`src/rtl/bounce_pulse_gen_if.sv`:
```
// bounce_pulse_gen_if: request/status bundle between a pulse-train requester and the generator
interface bounce_pulse_gen_if;
    logic       start;
    logic [3:0] count;
    logic       busy;
    logic       done;
    logic       out;
    logic [3:0] pulses_sent;
    modport master (output start, count, input busy, done, out, pulses_sent);
    modport slave  (input start, count, output busy, done, out, pulses_sent);
endinterface

```
`src/rtl/bounce_pulse_gen.sv`:
```
// bounce_pulse_gen: emits a programmed number of pulses, each settled edge preceded by a bounce burst
module bounce_pulse_gen #(
    parameter int HIGH_CYC     = 8,
    parameter int LOW_CYC      = 8,
    parameter int BOUNCE_EDGES = 4,
    parameter int BOUNCE_CYC   = 1
) (
    input logic               clk,
    input logic               rst_n,
    bounce_pulse_gen_if.slave bus
);
    localparam int MAXHL = HIGH_CYC > LOW_CYC ? HIGH_CYC : LOW_CYC;
    localparam int MAXC  = MAXHL > BOUNCE_CYC ? MAXHL : BOUNCE_CYC;
    localparam int CW    = $clog2(MAXC + 1);
    localparam int PW    = $clog2(BOUNCE_EDGES + 2);

    typedef enum logic [2:0] {IDLE, BOUNCE_R, HIGH, BOUNCE_F, LOW, DONE} state_t;

    // With bounce disabled the settled levels follow each other directly.
    localparam state_t RISE = BOUNCE_EDGES == 0 ? HIGH : BOUNCE_R;
    localparam state_t FALL = BOUNCE_EDGES == 0 ? LOW : BOUNCE_F;

    state_t        state_q, state_d;
    logic [CW-1:0] cnt_q, cnt_d;
    logic [PW-1:0] ph_q, ph_d;
    logic [3:0]    count_q, count_d, pulses_q, pulses_d;
    logic          out_q, out_d, busy_q, busy_d, done_q, done_d;

    // Next state and counters; outputs are decoded from the next state so they land registered.
    always_comb begin
        state_d  = state_q;
        cnt_d    = cnt_q + 1'b1;
        ph_d     = ph_q;
        count_d  = count_q;
        pulses_d = pulses_q;
        case (state_q)
            IDLE: begin
                cnt_d = '0;
                ph_d  = '0;
                if (bus.start) begin
                    pulses_d = '0;
                    count_d  = bus.count;
                    state_d  = bus.count != '0 ? RISE : DONE;
                end
            end
            BOUNCE_R, BOUNCE_F: begin
                if (cnt_q == CW'(BOUNCE_CYC - 1)) begin
                    cnt_d = '0;
                    ph_d  = ph_q + 1'b1;
                    if (ph_q == PW'(BOUNCE_EDGES - 1)) begin
                        ph_d    = '0;
                        state_d = state_q == BOUNCE_R ? HIGH : LOW;
                    end
                end
            end
            HIGH: begin
                if (cnt_q == CW'(HIGH_CYC - 1)) begin
                    cnt_d    = '0;
                    pulses_d = pulses_q + 1'b1;
                    state_d  = FALL;
                end
            end
            LOW: begin
                if (cnt_q == CW'(LOW_CYC - 1)) begin
                    cnt_d   = '0;
                    state_d = pulses_q == count_q ? DONE : RISE;
                end
            end
            DONE: begin
                cnt_d   = '0;
                state_d = IDLE;
            end
            default: begin
                cnt_d   = '0;
                state_d = IDLE;
            end
        endcase
        out_d  = (state_d == HIGH) || (state_d == BOUNCE_R && !ph_d[0]) || (state_d == BOUNCE_F && ph_d[0]);
        busy_d = state_d inside {BOUNCE_R, HIGH, BOUNCE_F, LOW};
        done_d = state_d == DONE;
    end

    // State, counters and registered outputs; reset aborts any request without a done strobe.
    always_ff @(posedge clk or negedge rst_n) begin
        if (!rst_n) begin
            state_q  <= IDLE;
            cnt_q    <= '0;
            ph_q     <= '0;
            count_q  <= '0;
            pulses_q <= '0;
            out_q    <= 1'b0;
            busy_q   <= 1'b0;
            done_q   <= 1'b0;
        end else begin
            state_q  <= state_d;
            cnt_q    <= cnt_d;
            ph_q     <= ph_d;
            count_q  <= count_d;
            pulses_q <= pulses_d;
            out_q    <= out_d;
            busy_q   <= busy_d;
            done_q   <= done_d;
        end
    end

    assign bus.out         = out_q;
    assign bus.busy        = busy_q;
    assign bus.done        = done_q;
    assign bus.pulses_sent = pulses_q;
endmodule

```
`src/flat_wrapper.sv`:
```
// flat-port wrapper written by rule: the top's interface ports become plain ports
module bounce_pulse_gen_flat 
#(
    parameter int HIGH_CYC     = 8,
    parameter int LOW_CYC      = 8,
    parameter int BOUNCE_EDGES = 4,
    parameter int BOUNCE_CYC   = 1
)
  (clk, rst_n, bus_start, bus_count, bus_busy, bus_done, bus_out, bus_pulses_sent);
  bounce_pulse_gen_if bus_i ();
  input logic clk;
  input logic rst_n;
  input wire logic [$bits(bus_i.start)-1:0] bus_start;
  input wire logic [$bits(bus_i.count)-1:0] bus_count;
  output wire logic [$bits(bus_i.busy)-1:0] bus_busy;
  output wire logic [$bits(bus_i.done)-1:0] bus_done;
  output wire logic [$bits(bus_i.out)-1:0] bus_out;
  output wire logic [$bits(bus_i.pulses_sent)-1:0] bus_pulses_sent;
  assign bus_i.start = bus_start;
  assign bus_i.count = bus_count;
  assign bus_busy = bus_i.busy;
  assign bus_done = bus_i.done;
  assign bus_out = bus_i.out;
  assign bus_pulses_sent = bus_i.pulses_sent;
  bounce_pulse_gen #(.HIGH_CYC(HIGH_CYC), .LOW_CYC(LOW_CYC), .BOUNCE_EDGES(BOUNCE_EDGES), .BOUNCE_CYC(BOUNCE_CYC)) u_core (.clk(clk), .rst_n(rst_n), .bus(bus_i));
endmodule
```
`config.mk`:
```
export PLATFORM = asap7
export DESIGN_NAME = bounce_pulse_gen_flat
export DESIGN_NICKNAME = d
export VERILOG_FILES = /design/src/rtl/bounce_pulse_gen_if.sv /design/src/rtl/bounce_pulse_gen.sv /design/src/flat_wrapper.sv
export SDC_FILE = /design/constraint.sdc
export NUM_CORES = 1
export LEC_CHECK = 0
export ABC_AREA = 0
export BUFFER_PORTS_ARGS = -buffer_cell BUFx2_ASAP7_75t_R
export CAP_MARGIN = 40
export CORE_MARGIN = 1.2
export CORE_UTILIZATION = 35
export CORNER = BC
export CTS_CLUSTER_DIAMETER = 25
export DETAILED_ROUTE_END_ITERATION = 8
export MAX_ROUTING_LAYER = M5
export PLACE_DENSITY = 0.59
export SYNTH_ARGS = -nofsm -noshare
export SYNTH_HDL_FRONTEND = slang
export SYNTH_SLANG_ARGS = --single-unit
```
`constraint.sdc`:
```
# times in ps, capacitances in fF
create_clock -name clk -period 187 [get_ports clk]
set_input_delay 18.7 -clock clk [delete_from_list [all_inputs] [get_ports clk]]
set_output_delay 18.7 -clock clk [all_outputs]
set_load 1 [all_outputs]
```
`asap7_excerpts/config.mk`:
```
# Some lines of asap7/config.mk
# The design's config.mk overrides what is set with ?=.
export DONT_USE_CELLS          = *x1p*_ASAP7* *xp*_ASAP7*
export DONT_USE_CELLS          += SDF* ICG*
export MIN_ROUTING_LAYER       ?= M2
export MIN_CLK_ROUTING_LAYER   ?= M4
export MAX_ROUTING_LAYER       ?= M7
```
`asap7_excerpts/tech.lef`:
```
# Some lines of asap7/lef/asap7_tech_1x_201209.lef
LAYER M1
  TYPE ROUTING ;
  DIRECTION VERTICAL ;
  PITCH 0.036 ;
  WIDTH 0.018 ;
END M1
LAYER M2
  TYPE ROUTING ;
  DIRECTION HORIZONTAL ;
  WIDTH 0.018 ;
  PITCH 0.045 0.036 ;
END M2
LAYER M3
  TYPE ROUTING ;
  DIRECTION VERTICAL ;
  PITCH 0.036 ;
  WIDTH 0.018 ;
END M3
LAYER M4
  TYPE ROUTING ;
  DIRECTION HORIZONTAL ;
  PITCH 0.048 ;
  WIDTH 0.024 ;
END M4
LAYER M5
  TYPE ROUTING ;
  DIRECTION VERTICAL ;
  PITCH 0.048 ;
  WIDTH 0.024 ;
END M5
LAYER M6
  TYPE ROUTING ;
  DIRECTION HORIZONTAL ;
  PITCH 0.064 ;
  WIDTH 0.032 ;
END M6
LAYER M7
  TYPE ROUTING ;
  DIRECTION VERTICAL ;
  PITCH 0.064 ;
  WIDTH 0.032 ;
  TYPE ROUTING ;
  DIRECTION VERTICAL ;
END M7
# Some lines of asap7/lef/asap7sc7p5t_28_R_1x_220121a.lef
SITE asap7sc7p5t
  CLASS CORE ;
  SIZE 0.054 BY 0.270 ;
END asap7sc7p5t
```
`asap7_excerpts/setRC.tcl`:
```
# Some lines of asap7/setRC.tcl
# Resistance in kohm and capacitance in fF, per um of wire. Final timing uses extracted values instead.
set_layer_rc -layer M2 -resistance 4.62311E-02 -capacitance 1.84542E-01
set_layer_rc -layer M3 -resistance 3.63251E-02 -capacitance 1.53955E-01
set_layer_rc -layer M4 -resistance 2.03083E-02 -capacitance 1.89434E-01
set_layer_rc -layer M5 -resistance 1.93005E-02 -capacitance 1.71593E-01
set_layer_rc -layer M6 -resistance 1.18619E-02 -capacitance 1.76146E-01
set_layer_rc -layer M7 -resistance 1.25311E-02 -capacitance 1.47030E-01
set_wire_rc -signal -resistance 3.23151E-02 -capacitance 1.73323E-01
set_wire_rc -clock -resistance 5.13971E-02 -capacitance 1.44549E-01
```
`asap7_excerpts/cells.lib`:
```
/* Parts of the Liberty data used for synthesis and timing (excerpt, values as in the source).
   Cells: for some kinds of gate, the type with the most total area after synthesis of run 1. It
   also covers part of the worst setup path after synthesis of run 1. Delay tables are given for
   some arcs of that path. Of an arc's conditions, only those that set its delay on the path are
   kept. The other tables are samples, cut to their first index points. All files have the units and
   conditions of the first. Everything else is left out. */
/* asap7/lib/NLDM/asap7sc7p5t_AO_RVT_FF_nldm_211120.lib.gz */
library (asap7sc7p5t_AO_RVT_FF_nldm_211120) {
  delay_model : table_lookup;
  capacitive_load_unit (1,ff);
  leakage_power_unit : "1pW";
  time_unit : "1ps";
  voltage_unit : "1V";
  nom_temperature : 0;
  nom_voltage : 0.77;
  operating_conditions (PVT_0P77V_0C) {
    process : 1;
    temperature : 0;
    voltage : 0.77;
  }
  cell (AO21x1_ASAP7_75t_R) {
    area : 0.08748;
    leakage_power () {
      value : 82.0151;
    }
    pin (Y) {
      direction : output;
      function : "(A1 * A2) + (B)";
    }
    pin (A1) {
      direction : input;
      capacitance : 0.620008;
    }
    pin (A2) {
      direction : input;
      capacitance : 0.634173;
    }
    pin (B) {
      direction : input;
      capacitance : 0.634463;
    }
  }
}
/* asap7/lib/NLDM/asap7sc7p5t_INVBUF_RVT_FF_nldm_220122.lib.gz */
library (asap7sc7p5t_INVBUF_RVT_FF_nldm_211120) {
  lu_table_template (delay_template_7x7_x1) {
    variable_1 : input_net_transition;
    variable_2 : total_output_net_capacitance;
  }
  cell (BUFx6f_ASAP7_75t_R) {
    area : 0.1458;
    pin (Y) {
      direction : output;
      function : "A";
      timing () {
        related_pin : "A";
        timing_sense : positive_unate;
        timing_type : combinational;
        cell_fall (delay_template_7x7_x1) {
          index_1 ("5, 10, 20, 40, 80, 160, 320");
          index_2 ("2.88, 5.76, 11.52, 23.04, 46.08, 92.16, 184.32");
          values ( \
            "11.6621, 13.293, 16.0337, 20.8956, 30.1405, 48.369, 84.7359", \
            "13.3651, 14.9841, 17.745, 22.5971, 31.841, 50.0699, 86.4332", \
            "16.4406, 18.0847, 20.795, 25.6444, 34.9128, 53.1437, 89.5148", \
            "20.8547, 22.59, 25.426, 30.38, 39.6808, 57.9089, 94.2168", \
            "27.0463, 28.9333, 31.9833, 37.1106, 46.4456, 64.7215, 101.006", \
            "35.7222, 37.8226, 41.1084, 46.4533, 55.8543, 74.0139, 110.301", \
            "48.2373, 50.5824, 54.2681, 60.1279, 69.7688, 87.9994, 124.265" \
          );
        }
      }
    }
    pin (A) {
      direction : input;
      capacitance : 1.33316;
    }
  }
}
/* asap7/lib/NLDM/asap7sc7p5t_OA_RVT_FF_nldm_211120.lib.gz */
library (asap7sc7p5t_OA_RVT_FF_nldm_211120) {
  lu_table_template (delay_template_7x7_x1) {
    variable_1 : input_net_transition;
    variable_2 : total_output_net_capacitance;
  }
  cell (OA211x2_ASAP7_75t_R) {
    area : 0.11664;
    pin (Y) {
      direction : output;
      function : "(A1 * B * C) + (A2 * B * C)";
      timing () {
        related_pin : "B";
        timing_sense : positive_unate;
        timing_type : combinational;
        when : "(A1 * A2 * C)";
        cell_fall (delay_template_7x7_x1) {
          index_1 ("5, 10, 20, 40, 80, 160, 320");
          index_2 ("1.44, 2.88, 5.76, 11.52, 23.04, 46.08, 92.16");
          values ( \
            "25.5709, 28.4498, 33.0229, 40.6906, 54.6497, 81.6411, 135.344", \
            "27.1545, 30.0301, 34.6137, 42.2793, 56.2518, 83.2508, 136.919", \
            "30.2822, 33.1619, 37.7473, 45.4664, 59.4371, 86.4662, 140.152", \
            "37.2423, 40.0897, 44.6696, 52.339, 66.1468, 93.1346, 146.809", \
            "48.6831, 51.7503, 56.5542, 64.3494, 78.3568, 105.297, 158.872", \
            "65.2794, 68.6959, 73.9071, 82.1731, 96.3258, 123.216, 176.919", \
            "90.0987, 93.9446, 99.7867, 108.586, 123.282, 150.49, 204.032" \
          );
        }
      }
    }
    pin (A1) {
      direction : input;
      capacitance : 0.541166;
    }
    pin (A2) {
      direction : input;
      capacitance : 0.570419;
    }
    pin (B) {
      direction : input;
      capacitance : 0.437017;
    }
    pin (C) {
      direction : input;
      capacitance : 0.447261;
    }
  }
}
/* asap7/lib/NLDM/asap7sc7p5t_SIMPLE_RVT_FF_nldm_211120.lib.gz */
library (asap7sc7p5t_SIMPLE_RVT_FF_nldm_250407) {
  lu_table_template (delay_template_7x7) {
    variable_1 : input_net_transition;
    variable_2 : total_output_net_capacitance;
  }
  power_lut_template (power_template_7x7) {
    variable_1 : input_transition_time;
    variable_2 : total_output_net_capacitance;
  }
  cell (AND2x2_ASAP7_75t_R) {
    area : 0.08748;
    cell_leakage_power : 91.3895;
    leakage_power () {
      value : 91.3895;
    }
    pin (Y) {
      direction : output;
      function : "(A * B)";
    }
    pin (A) {
      direction : input;
      capacitance : 0.565527;
    }
    pin (B) {
      direction : input;
      capacitance : 0.577011;
    }
  }
  cell (NOR2x1_ASAP7_75t_R) {
    area : 0.08748;
    cell_leakage_power : 45.8729;
    leakage_power () {
      value : 45.8729;
    }
    pin (Y) {
      direction : output;
      function : "(!A * !B)";
    }
    pin (A) {
      direction : input;
      capacitance : 1.08944;
    }
    pin (B) {
      direction : input;
      capacitance : 1.10419;
    }
  }
  cell (OR4x1_ASAP7_75t_R) {
    area : 0.10206;
    pin (Y) {
      direction : output;
      function : "(A) + (B) + (C) + (D)";
      timing () {
        related_pin : "B";
        timing_sense : positive_unate;
        timing_type : combinational;
        cell_fall (delay_template_7x7) {
          index_1 ("5, 10, 20, 40, 80, 160, 320");
          index_2 ("0.72, 1.44, 2.88, 5.76, 11.52, 23.04, 46.08");
          values ( \
            "23.7375, 26.6206, 31.3224, 39.2383, 53.3601, 80.29, 133.599", \
            "24.6858, 27.5613, 32.2623, 40.1823, 54.3012, 81.2437, 134.549", \
            "26.8262, 29.6945, 34.3977, 42.3257, 56.4516, 83.3903, 136.705", \
            "30.6761, 33.656, 38.4304, 46.4657, 60.6175, 87.5741, 140.866", \
            "36.7553, 39.7957, 44.6894, 52.8877, 67.3359, 94.4555, 147.783", \
            "47.0093, 50.2154, 55.2873, 63.6032, 78.1147, 105.36, 159.013", \
            "63.9752, 67.4709, 72.9623, 81.5975, 96.3486, 123.581, 177.147" \
          );
        }
      }
    }
    pin (A) {
      direction : input;
      capacitance : 0.65693;
    }
    pin (B) {
      direction : input;
      capacitance : 0.613645;
    }
    pin (C) {
      direction : input;
      capacitance : 0.612334;
    }
    pin (D) {
      direction : input;
      capacitance : 0.630443;
    }
  }
  cell (XOR2x2_ASAP7_75t_R) {
    area : 0.16038;
    cell_leakage_power : 157.72;
    leakage_power () {
      value : 157.72;
    }
    pin (Y) {
      direction : output;
      function : "(A * !B) + (!A * B)";
      internal_power () {
        related_pin : "B";
        rise_power (power_template_7x7) {
          index_1 ("5, 10, 20");
          index_2 ("1.44, 2.88");
          values ( \
            "1.3127, 1.32641", \
            "1.30027, 1.31675", \
            "1.29323, 1.30869" \
          );
        }
      }
    }
    pin (A) {
      direction : input;
      capacitance : 0.995826;
    }
    pin (B) {
      direction : input;
      capacitance : 1.08174;
    }
  }
}
/* asap7/lib/NLDM/asap7sc7p5t_SEQ_RVT_FF_nldm_220123.lib */
library (asap7sc7p5t_SEQ_RVT_FF_nldm_220123) {
  power_lut_template (passive_power_template_7x1) {
    variable_1 : input_transition_time;
  }
  cell (DFFASRHQNx1_ASAP7_75t_R) {
    area : 0.37908;
    leakage_power () {
      value : 190.671;
    }
    pin (QN) {
      direction : output;
      function : "IQN";
    }
    pin (CLK) {
      direction : input;
      capacitance : 0.503152;
      internal_power () {
        when : "(!D * !RESETN * !SETN * !QN)";
        rise_power (passive_power_template_7x1) {
          index_1 ("5, 10");
          values ( \
            "0.3345, 0.32966" \
          );
        }
      }
    }
    pin (D) {
      direction : input;
      capacitance : 0.623429;
    }
    pin (RESETN) {
      direction : input;
      capacitance : 0.802909;
    }
    pin (SETN) {
      direction : input;
      capacitance : 1.16446;
    }
    ff (IQN,IQNN) {
      clear : "!SETN";
      clocked_on : "CLK";
      next_state : "!D";
      preset : "!RESETN";
    }
  }
}
```
**The excerpt's cells in the synthesized netlist of run 1**

Cells by type:

| library cell | count | total area (µm²) |
|---|---|---|
| DFFASRHQNx1 | 21 | 7.961 |
| XOR2x2 | 6 | 0.962 |
| AND2x2 | 9 | 0.787 |
| AO21x1 | 9 | 0.787 |
| NOR2x1 | 8 | 0.700 |
| BUFx6f | 3 | 0.437 |
| OR4x1 | 3 | 0.306 |
| OA211x2 | 2 | 0.233 |
| types not in the excerpt (23) | 55 | 5.161 |
| all cells | 116 | 17.336 |

**Cell delays on the worst setup path before layout of run 1**

Ideal clock, no wire load.

- Path kind: reg2reg
- Clock arrival at the launching flip-flop: 0.0 ps

Arcs:

| library cell | timing arc | edge in and out | input slew (ps) | fanout | load (fF) | arc delay (ps) |
|---|---|---|---|---|---|---|
| DFFASRHQNx1 | CLK -> QN | rise -> rise | 0.0 | 6 | 6.02 | 55.2 |
| INVx4 | A -> Y | rise -> fall | 45.3 | 6 | 3.66 | 10.3 |
| OR4x1 | B -> Y | fall -> fall | 13.3 | 1 | 1.33 | 27.8 |
| BUFx6f | A -> Y | fall -> fall | 13.1 | 9 | 6.93 | 16.5 |
| OR5x1 | E -> Y | fall -> fall | 9.4 | 1 | 0.43 | 31.0 |
| OA211x2 | B -> Y | fall -> fall | 9.7 | 4 | 4.08 | 31.9 |
| XNOR2x1 | A -> Y | fall -> rise | 17.8 | 1 | 0.62 | 10.6 |

- Data arrival time: 183.3 ps
- Required time: 171.8 ps
- Setup slack: -11.5 ps

==> summary.md, run 1 <==
| Metric | Value |
|---|---|
| Largest net degree at the start of global routing | 22 |
| Unrepaired setup endpoints after global routing | yes |
| Clk buf depth | 2 |
| Crit-path leading delay family | simple AND/OR/NAND/NOR gates |
| Global-route wire length before repair | about 550 um |
| WL final | between 300 and 400 um |
| Yosys top cell by area | DFFASRHQNx1 |
| Cell variety after synth | 31 |
| Via/cell ratio | 5.301 |
| Num ports | 14 |
| Crit-path max FO | 5 |
| Worst-Skew Late Latency | 35 ps |
| Uppermost routed layer | M5 |
| Area contributors post-synth | DFFASRHQNx1 46%, XOR2x2 5.6%, AND2x2 4.5% |
| Core Rows | 25 |
| Ys flop type | DFFASRHQNx1 |
| Drt wl/cell | 1.360 um |
| Max stage delay on crit path | between 50 and 60 ps |
| Die Y-Extent | 9.437 um |
| Final Hold Fails | 0 |
| Max-slew headroom | 78.30% |
| Sink Count | 21 |
| Number of global-route vias before repair | around 1300 |
| Mapped Cells | 116 |
| TritonCTS clock tree | built |
| Post-route ant nets | 0 |
| # DRC | 0 |
| Area post-placement | 21.99 um^2 |
| M4 wire length | ~15 um |
| Commonest cells after routing, fill and taps aside | 30 x BUFx3, 22 x BUFx2, 21 x DFFASRHQNx1, 21 x TIEHIx1, 14 x INVx1 |
| Post-Synthesis Cell Area | 17.34 um^2 |
| Max-cap violations | 0 |
| Number of diodes | 0 |
| Post-route cell area | roughly 24 um^2 |
| Die footprint | slightly below 90 um^2 |
| Vias | 1251 |
| Post-Layout Cell Count | 236 |
| M3 WL | 159 um |
| Final #Nets | slightly below 200 |
| Worst-path clk slew | 28 ps |
| Crit. End Element | register |
| Post-synthesis sequential area ratio | 45.92% |
| Slowest-stage cell, CP | DFFASRHQNx1 |
| #FFs+latches synth | 21 |
| Cell Pwr Density | 10190 mW/mm^2 |
| Final worst slack | -4.026 ps |
| DP Wirelength | 252.6 um |
| CTS Buf Count | 3 |
| Slew of the pin with the lowest slew margin | 69.44 ps |
| Failing checks | setup timing |
| Core Area | 47.02 um^2 |
| CP startpoint kind | register |
| # setup viols final | 2 |
| Routability Congestion | 0.6061 |
| Clock Skew | 3.039 ps |
| Commonest non-fill, non-tap cell in the layout | BUFx3 |
| H-tree depth | 1 |
| FFs w/ async S/R, synth | 100.0% |
| M2 WL | 133 um |
| Status | complete, but fails checks |
| Area grow syn2layout | 37.09% |
| Hold Crit Class | primary input to register |
| Leak | 15.32 nW |
| Global Route Usage Sum | 6.229% |
| WP data required | 211 ps |
| Post-Place Cells | 216 |
| Crit path kind | register to register |
| Period utilization | 102.2% |
| Remaining Overflow, GRT | 0 |
| Post-route minimum period | 191.0 ps |
| Initial Utilization | 36.87% |
| Critical path's most frequent cell | AND4x2 |
| Avg Inst Size Synth | roughly 0.15 um^2 |
| Yosys warning total | 1 |
| Initial DRC count | 7 |
| PortBufs | 13 |
| Crit path DAT | roughly 210 ps |
| Crit-path cells | AND4x2 > BUFx6f > AND4x2 > AO221x1 > OA211x2 > OA21x2 |
| First-pass DRT Iterations | 3 |
| Fmax | 5235 MHz |
| CP bufs+invs | 1 |
| Clock Root Buffer | BUFx2 |
| Layout cell share with drive strength beyond 1 | 46.77% |
| Die W | 9.437 um |
| Synth top area share | a little under half |
| Worst vdd ir | 0.002793 V |
| Slew Viols, Final | 0 |
[repair_timing]
item / 4_1_cts / 5_1_grt
pin swaps: 5 / 1
resized for setup: 0 / 1
hold buffers: 5 / 1
hold endpoints to repair: 25 / 2
setup endpoints to repair: 5 / 6
setup buffers: 4 / 6
[layer usage]
metal  GRT usage, %  vias to the layer above
M1                -                      495
M2            10.68                      697
M3            9.519                       48
M4            1.057                       11
M5            2.056                        0
M6                -                        0
M7                -                        -
[through the flow]
step           hold WS [ps]  power (W)  setup TNS [ps]  worst slack (ps)  utilization (%)
5_1_grt               4.353  0.0002502          -18.55            -9.311            50.54
2_1_floorplan         1.797  0.0001237          -23.99            -7.322                -
3_3_place_gp          29.36  0.0001305          -4.508            -4.477            46.76
6_report              7.126  0.0002422          -4.042            -4.026            50.54
4_1_cts              0.1278  0.0002421          -5.065            -4.475            49.24
3_5_place_dp          29.59  0.0001306          -7.939            -5.559            46.76
[cell families after synthesis]
family	Yosys count	share of synthesized area [%]
AND/OR/NAND/NOR	42	23.72
buffers and inverters	22	7.990
XOR/XNOR	10	9.504
other	1	0.2523
flip-flops	21	45.92
AO/OA/AOI/OAI	20	12.62
[worst reg2reg max path: cells and delay by family (launching register included)]
family / cells / stage delay [ps]
buffers and inverters: 1 / 15
AO/OA/AOI/OAI: 3 / 53
flip-flops: 1 / 55
AND/OR/NAND/NOR: 2 / 57
[path summary, 6_finish.rpt]
check / start / to / slack, ps / cells past startpoint
setup reg to reg: u_core.cnt_q[1] / u_core.bus.out / -4 / 6
hold / removal: bus_count[1] / u_core.count_q[1] / 7 / 3
setup / recovery: u_core.cnt_q[1] / u_core.bus.out / -4 / 6
min in group asynchronous: rst_n / u_core.count_q[3] / 12 / 3
max in group asynchronous: rst_n / u_core.cnt_q[0] / 159 / 3
hold reg to reg: u_core.ph_q[2] / u_core.ph_q[2] / 46 / 1
[layout make-up]
type                    instances  area [um^2]
inverters                      18       0.8748
tie cells                      21       0.9185
multi-input cells              72        7.946
flip-flops and latches         21        7.961
well taps                      50        1.458
fillers                       262        23.26
clock buffers                   4       0.4520
repair buffers                 50        4.155
[Yosys cell counts, drive strengths merged, types with 2 or more instances]
cell,instances
INV,18
OR5,2
XNOR2,4
AND2,10
DFFASRHQN,21
OR4,3
AND4,4
NAND2,3
XOR2,6
OR3,3
AO21,9
AND3,6
NOR2,8
OA21,4
BUF,4
OA211,2
[power breakdown]
part           switching [W]   total, W  internal (W)
registers        0.000000835   0.000113      0.000112
clock network      0.0000541   0.000112     0.0000581
logic              0.0000101  0.0000167    0.00000659
total              0.0000650   0.000242      0.000177
[flip-flops by register name (all words and copies together) (netlist names)]
register / count
u_core.bus.pulses_sent: 4
u_core.cnt_q: 4
u_core.count_q: 4
u_core.ph_q: 3
u_core.state_q: 3
u_core.bus.busy: 1
u_core.bus.done: 1
u_core.bus.out: 1
(Power assumes the default switching activity.)
==> run 2, diff against run 1 <==
--- a/constraint.sdc
+++ b/constraint.sdc
@@ -4,2 +4,2 @@
 set_output_delay 18.7 -clock clk [all_outputs]
-set_load 1 [all_outputs]
+set_load 10 [all_outputs]
==> summary.md, run 2 (synthesized netlist as in run 1, its figures left out) <==
| Metric | Value |
|---|---|
| Int Pwr | 0.0001474 W (-17%) |
| Final Hold Fails | 3 (+3) |
| Core Area | 47.02 um^2 (unchanged) |
| Max-cap violations | 0 (unchanged) |
| Crit-path cells | AND4x2 > AND4x2 > XNOR2x2 > OA211x2 > OA21x2 |
| Global-route wire length before repair | 497 um (-10%) |
| TritonCTS clock tree | built |
| Slowest-stage cell, CP | DFFASRHQNx1 |
| # setup viols final | 2 (unchanged) |
| Remaining Overflow, GRT | 0 (unchanged) |
| WL final | 301 um (-6.2%) |
| Critical path's most frequent cell | AND4x2 |
| Clk pwr share | 37.8% (-8.5 points) |
| Status | complete, but fails checks |
| Post-route minimum period | 189.4 ps (-1.672 ps) |
| Min Hold Slack | -0.8361 ps (-7.962 ps) |
| Period utilization | 101.3% (-0.89 points) |
| Failing checks | hold timing, setup timing |
| WP data required | 219 ps (+8 ps) |
| Sw Share | 29.14% (+2.3 points) |
| Number of global-route vias before repair | 1110 (-11%) |
| Initial Utilization | 36.87% (unchanged) |
| Max-slew headroom | 76.90% (-1.4 points) |
| Number of fill cells in the layout | 253 (-3.4%) |
| Sequential cell area | 7.961 um^2 (unchanged) |
| Clock Root Buffer | BUFx2 |
| Sink Count | 21 (unchanged) |
| Post-place setup slack | -5.193 ps (+0.3658 ps) |
| Routability Congestion | 0.6173 (+1.8%) |
| Clock Skew | 2.923 ps (-0.1163 ps) |
| Die Y-Extent | 9.437 um (unchanged) |
| Commonest cells after routing, fill and taps aside | 22 x BUFx2, 22 x BUFx3, 21 x DFFASRHQNx1, 21 x TIEHIx1, 13 x INVx1 |
| Cell Pwr Density | 9138 mW/mm^2 (-10%) |
| Setup TNS | -2.841 ps (+1.201 ps) |
| Flop-to-flop setup slack | -2 ps (+2 ps) |
| Vias | 1172 (-6.3%) |
| Crit path DAT | 221 ps (+7 ps) |
| Leak | 13.83 nW (-9.7%) |
| Layout cell share with drive strength beyond 1 | 44.32% (-2.5 points) |
| Fmax | 5281 MHz (+0.88%) |
| Global Route Usage Sum | 5.672% (-0.56 points) |
| Clk buf depth | 2 (unchanged) |
| Drt wl/cell | 1.332 um (-2.1%) |
| Sequential share of power | 54.4% (+7.6 points) |
| Multi-input logic area | 8.004 um^2 (+0.73%) |
| Crit path kind | register to register |
| First-pass DRT Iterations | 2 (-1) |
| Crit. End Element | register |
| Num ports | 14 (unchanged) |
| Crit-path max FO | 5 (unchanged) |
| Final worst slack | -2.354 ps (+1.672 ps) |
| Final #Nets | 184 (-5.2%) |
| Die footprint | 89.06 um^2 (unchanged) |
| Slew of the pin with the lowest slew margin | 73.93 ps (+4.497 ps) |
| Worst-Skew Late Latency | 34 ps (about the same) |
| Number of diodes | 0 (unchanged) |
| Worst vdd ir | 0.002692 V (-3.6%) |
| Core Rows | 25 (unchanged) |
| PortBufs | 13 (unchanged) |
| Post-route ant nets | 0 (unchanged) |
| Largest net degree at the start of global routing | 22 (unchanged) |
| Initial DRC count | 22 (+15) |
| Via/cell ratio | 5.186 (-2.2%) |
| Hold Crit Class | primary input to async pin |
| Slew Viols, Final | 0 (unchanged) |
| Area grow syn2layout | 31.28% |
| CP startpoint kind | register |
| # DRC | 0 (unchanged) |
| Worst-path clk slew | 26 ps (-2 ps) |
| Unrepaired setup endpoints after global routing | yes |
| Comb pwr share | 7.7% (+0.8 points) |
| CTS Buf Count | 3 (unchanged) |
| DP Wirelength | 238.9 um (-5.4%) |
| H-tree depth | 1 (unchanged) |
| Die W | 9.437 um (unchanged) |
| Max stage delay on crit path | 52 ps (-3 ps) |
| P_sw | 0.00006061 W (-6.8%) |
run 2: cell count changes in the layout (fill, tap and decap cells not counted):
| cell | before | now |
|---|---|---|
| BUFx12 | 1 | 0 |
| AND2x2 | 9 | 8 |
| BUFx6f | 1 | 0 |
| AND2x4 | 1 | 2 |
| INVx1 | 14 | 13 |
| BUFx3 | 30 | 22 |
| INVx2 | 3 | 4 |
run 2: power by group through the flow:
stage | Combinational, W | Clock [W] | Sequential (W)
after detailed placement | 0.0000137 | 0 | 0.000117
after floorplan | 0.00000691 | 0 | 0.000117
after global routing | 0.0000174 | 0.0000854 | 0.000113
final | 0.0000160 | 0.0000787 | 0.000113
after global placement | 0.0000137 | 0 | 0.000117
after CTS | 0.0000160 | 0.0000806 | 0.000113
run 2: worst paths after layout:
check | from | end | depth (start not counted)
max | u_core.cnt_q[2] | u_core.bus.out | 5
max in group asynchronous | rst_n | u_core.cnt_q[3] | 2
min reg2reg | u_core.ph_q[2] | u_core.ph_q[2] | 1
max reg2reg | u_core.cnt_q[2] | u_core.bus.out | 5
min | rst_n | u_core.bus.pulses_sent[3] | 2
min in group clk | bus_count[1] | u_core.count_q[1] | 3
run 2: worst max-delay path, delay by kind of cell, from the launching register on:
| family | cells | cell delay, ps |
|---|---|---|
| AO/OA/AOI/OAI | 2 | 43 |
| XOR/XNOR | 1 | 30 |
| flip-flops | 1 | 52 |
| AND/OR/NAND/NOR | 2 | 61 |
run 2: area by class of cell:
| class | count | share of cell area, % |
|---|---|---|
| multi-input combinational | 72 | 35.17 |
| sequential | 21 | 34.98 |
| timing repair buffer | 40 | 14.22 |
| tap | 50 | 6.406 |
| tie | 21 | 4.036 |
| inverter | 18 | 3.908 |
| clock buffer | 4 | 1.281 |
run 2: what timing repair did:
action                                 4_1_cts  5_1_grt
hold buffers                                 5        0
pin swaps                                    2        7
endpoints found under the hold margin       25        0
gates resized for setup                      0        3
setup buffers                                2        6
setup endpoints to repair                    5        6
run 2: per-layer routing:
metal / global-route usage, % / routed length, um
M2: 9.942 / 126
M3: 8.457 / 150
M4: 1.333 / 15
M5: 1.530 / 8
M6: - / 0
M7: - / 0
run 2: per-stage QoR:
step / util [%] / instance area (um^2) / cells / power [W]
floorplan: - / 18.21 / 136 / 0.0001237
global placement: 45.33 / 21.32 / 209 / 0.0001307
detailed placement: 45.33 / 21.32 / 209 / 0.0001306
CTS: 47.10 / 22.15 / 220 / 0.0002098
global route: 48.40 / 22.76 / 226 / 0.0002162
finish: 48.40 / 22.76 / 226 / 0.0002080
==> run 3, diff against run 2 <==
Settings changed: BUFFER_PORTS_ARGS -buffer_cell BUFx2_ASAP7_75t_R to not set, DONT_BUFFER_PORTS set to 1, PLACE_DENSITY 0.59 to 0.56.
==> summary.md, run 3 (synthesized netlist as in run 1, its figures left out) <==
| Metric | Value |
|---|---|
| Clk buf depth | 2 (unchanged) |
| Largest net degree at the start of global routing | 22 (unchanged) |
| Fmax | 5385 MHz (+2.0%) |
| M2 WL | 125 um (-0.79%) |
| Period utilization | 99.31% (-1.9 points) |
| Slew Viols, Final | 0 (unchanged) |
| Clock Root Buffer | BUFx2 |
| Remaining Overflow, GRT | 0 (unchanged) |
| Post-route cell area | 22.37 um^2 (-1.7%) |
| Sw Share | 26.10% (-3.0 points) |
| Slew of the pin with the lowest slew margin | 69.53 ps (-4.406 ps) |
| Global-route wire length before repair | 512 um (+3.0%) |
| Crit-path max FO | 4 (-1) |
| Core Rows | 25 (unchanged) |
| Die W | 9.437 um (unchanged) |
| Number of fill cells in the layout | 247 (-2.4%) |
| CP startpoint kind | register |
| Drt wl/cell | 1.372 um (+3.0%) |
| Unrepaired setup endpoints after global routing | yes |
| Clk pwr share | 46.4% (+8.6 points) |
| Die Y-Extent | 9.437 um (unchanged) |
| Final worst slack | 1.288 ps (+3.642 ps) |
| Clock Skew | 2.783 ps (-0.1402 ps) |
| Power consumption | 0.0002377 W (+14%) |
| Max-slew headroom | 78.27% (+1.4 points) |
| Worst vdd ir | 0.002651 V (-1.5%) |
| Commonest cells after routing, fill and taps aside | 22 x BUFx3, 21 x DFFASRHQNx1, 21 x TIEHIx1, 15 x INVx1, 13 x BUFx2 |
| Cell Pwr Density | 10630 mW/mm^2 (+16%) |
| Crit. End Element | register |
| Final Hold Fails | 0 (-3) |
| Routability Congestion | 0.6184 (+0.18%) |
| WL final | 299 um (-0.66%) |
| Global Route Usage Sum | 5.796% (+0.12 points) |
| Final #Nets | 176 (-4.3%) |
| # setup viols final | 0 (-2) |
| Sink Count | 21 (unchanged) |
| Final design utilization | 47.57% (-0.84 points) |
| WP data required | 210 ps (-9 ps) |
| Number of diodes | 0 (unchanged) |
| Post-place setup slack | -0.3719 ps (+4.821 ps) |
| Num ports | 14 (unchanged) |
| P_sw | 0.00006202 W (+2.3%) |
| Core Area | 47.02 um^2 (unchanged) |
| Area post-placement | 20.63 um^2 (-3.2%) |
| Initial Utilization | 36.87% (unchanged) |
| DP Wirelength | 225.1 um (-5.8%) |
| Crit path kind | register to register |
| First-pass DRT Iterations | 3 (+1) |
| Number of global-route vias before repair | 1172 (+5.6%) |
| Int Pwr | 0.0001756 W (+19%) |
| Worst R2R Path Depth | 5 (unchanged) |
| TritonCTS clock tree | built |
| Hold Crit Class | primary input to async pin |
| Reg2reg start | u_core.cnt_q[2] |
| H-tree depth | 1 (unchanged) |
| PortBufs | 0 (-13) |
| Comb pwr share | 6.0% (-1.7 points) |
| Worst-Skew Late Latency | 35 ps (about the same) |
| M4 wire length | 15 um (unchanged) |
| Leak | 13.59 nW (-1.8%) |
| Worst r2r dst | u_core.bus.pulses_sent[3] |
| Max-cap violations | 0 (unchanged) |
| # DRC | 0 (unchanged) |
| Area grow syn2layout | 29.01% |
| Vias | 1164 (-0.68%) |
| Post-route ant nets | 0 (unchanged) |
| Initial DRC count | 27 (+23%) |
| CTS Buf Count | 3 (unchanged) |
| Status | complete, no violations |
| Worst-path clk slew | 27 ps (about the same) |
| Sequential share of power | 47.6% (-6.8 points) |
| Layout cell share with drive strength beyond 1 | 40.48% (-3.8 points) |
| Via/cell ratio | 5.339 (+3.0%) |
| M3 WL | 144 um (-4.0%) |
| Commonest non-fill, non-tap cell in the layout | BUFx3 |
| Die footprint | 89.06 um^2 (unchanged) |
| Post-route minimum period | 185.7 ps (-3.642 ps) |
| Crit path DAT | 209 ps (-13 ps) |
| Flop-to-flop setup slack | 1 ps (+4 ps) |
run 3: changes by cell type in the layout (fill, tap and decap cells not counted):
cell,delta
INVx1,+2
AND2x2,-1
INVx2,-2
AND2x4,+1
BUFx2,-9
BUFx12,+1
run 3: layer usage:
| metal | track usage, % | share of wire (%) |
|---|---|---|
| M2 | 9.883 | 42 |
| M5 | 1.578 | 4.3 |
| M4 | 1.563 | 5.0 |
| M7 | - | 0 |
| M3 | 8.705 | 48 |
| M6 | - | 0 |
run 3: power by group through the flow:
stage          Clock, W  Combinational, W  Sequential (W)
2_1_floorplan         0        0.00000691        0.000117
3_3_place_gp          0        0.00000700        0.000117
3_5_place_dp          0        0.00000699        0.000117
4_1_cts        0.000115         0.0000141        0.000113
5_1_grt        0.000118         0.0000153        0.000113
6_report       0.000110         0.0000142        0.000113
run 3: through the flow:
stage	hold slack (ps)	cells	setup TNS (ps)
after detailed placement	2.416	199	-0.3719
after CTS	1.593	217	0
final	2.328	218	0
after global routing	1.502	218	-7.857
after floorplan	1.797	136	-24.06
after global placement	2.244	199	0
run 3: cell type report:
class,count,area [um^2],share of cell area [%]
tie,21,0.9185,4.107
sequential,21,7.961,35.59
timing repair buffer,32,2.654,11.86
inverter,18,0.8602,3.846
clock buffer,4,0.4520,2.021
multi-input combinational,72,8.063,36.05
tap,50,1.458,6.519
run 3: repair_timing:
action	4_1_cts	5_1_grt
setup buffers	4	1
pin swaps	2	2
endpoints found under the hold margin	25	0
resized for setup	0	2
endpoints found under the setup margin	4	6
hold buffers	10	0
run 3: worst max-delay path, stage by stage (launching register included):
cell	delay (ps)
DFFASRHQNx1	50
OR3x1	28
OR5x1	39
OR4x1	31
XNOR2x1	12
AND2x4	14
run 3: how the worst max path moves through the flow:
stage                                endpoint         startpoint
global route        u_core.bus.pulses_sent[3]    u_core.cnt_q[2]
detailed placement            u_core.bus.busy  u_core.state_q[0]
global placement              u_core.bus.busy  u_core.state_q[0]
CTS                           u_core.bus.busy  u_core.state_q[2]
finish              u_core.bus.pulses_sent[3]    u_core.cnt_q[2]
floorplan                      u_core.bus.out    u_core.cnt_q[1]
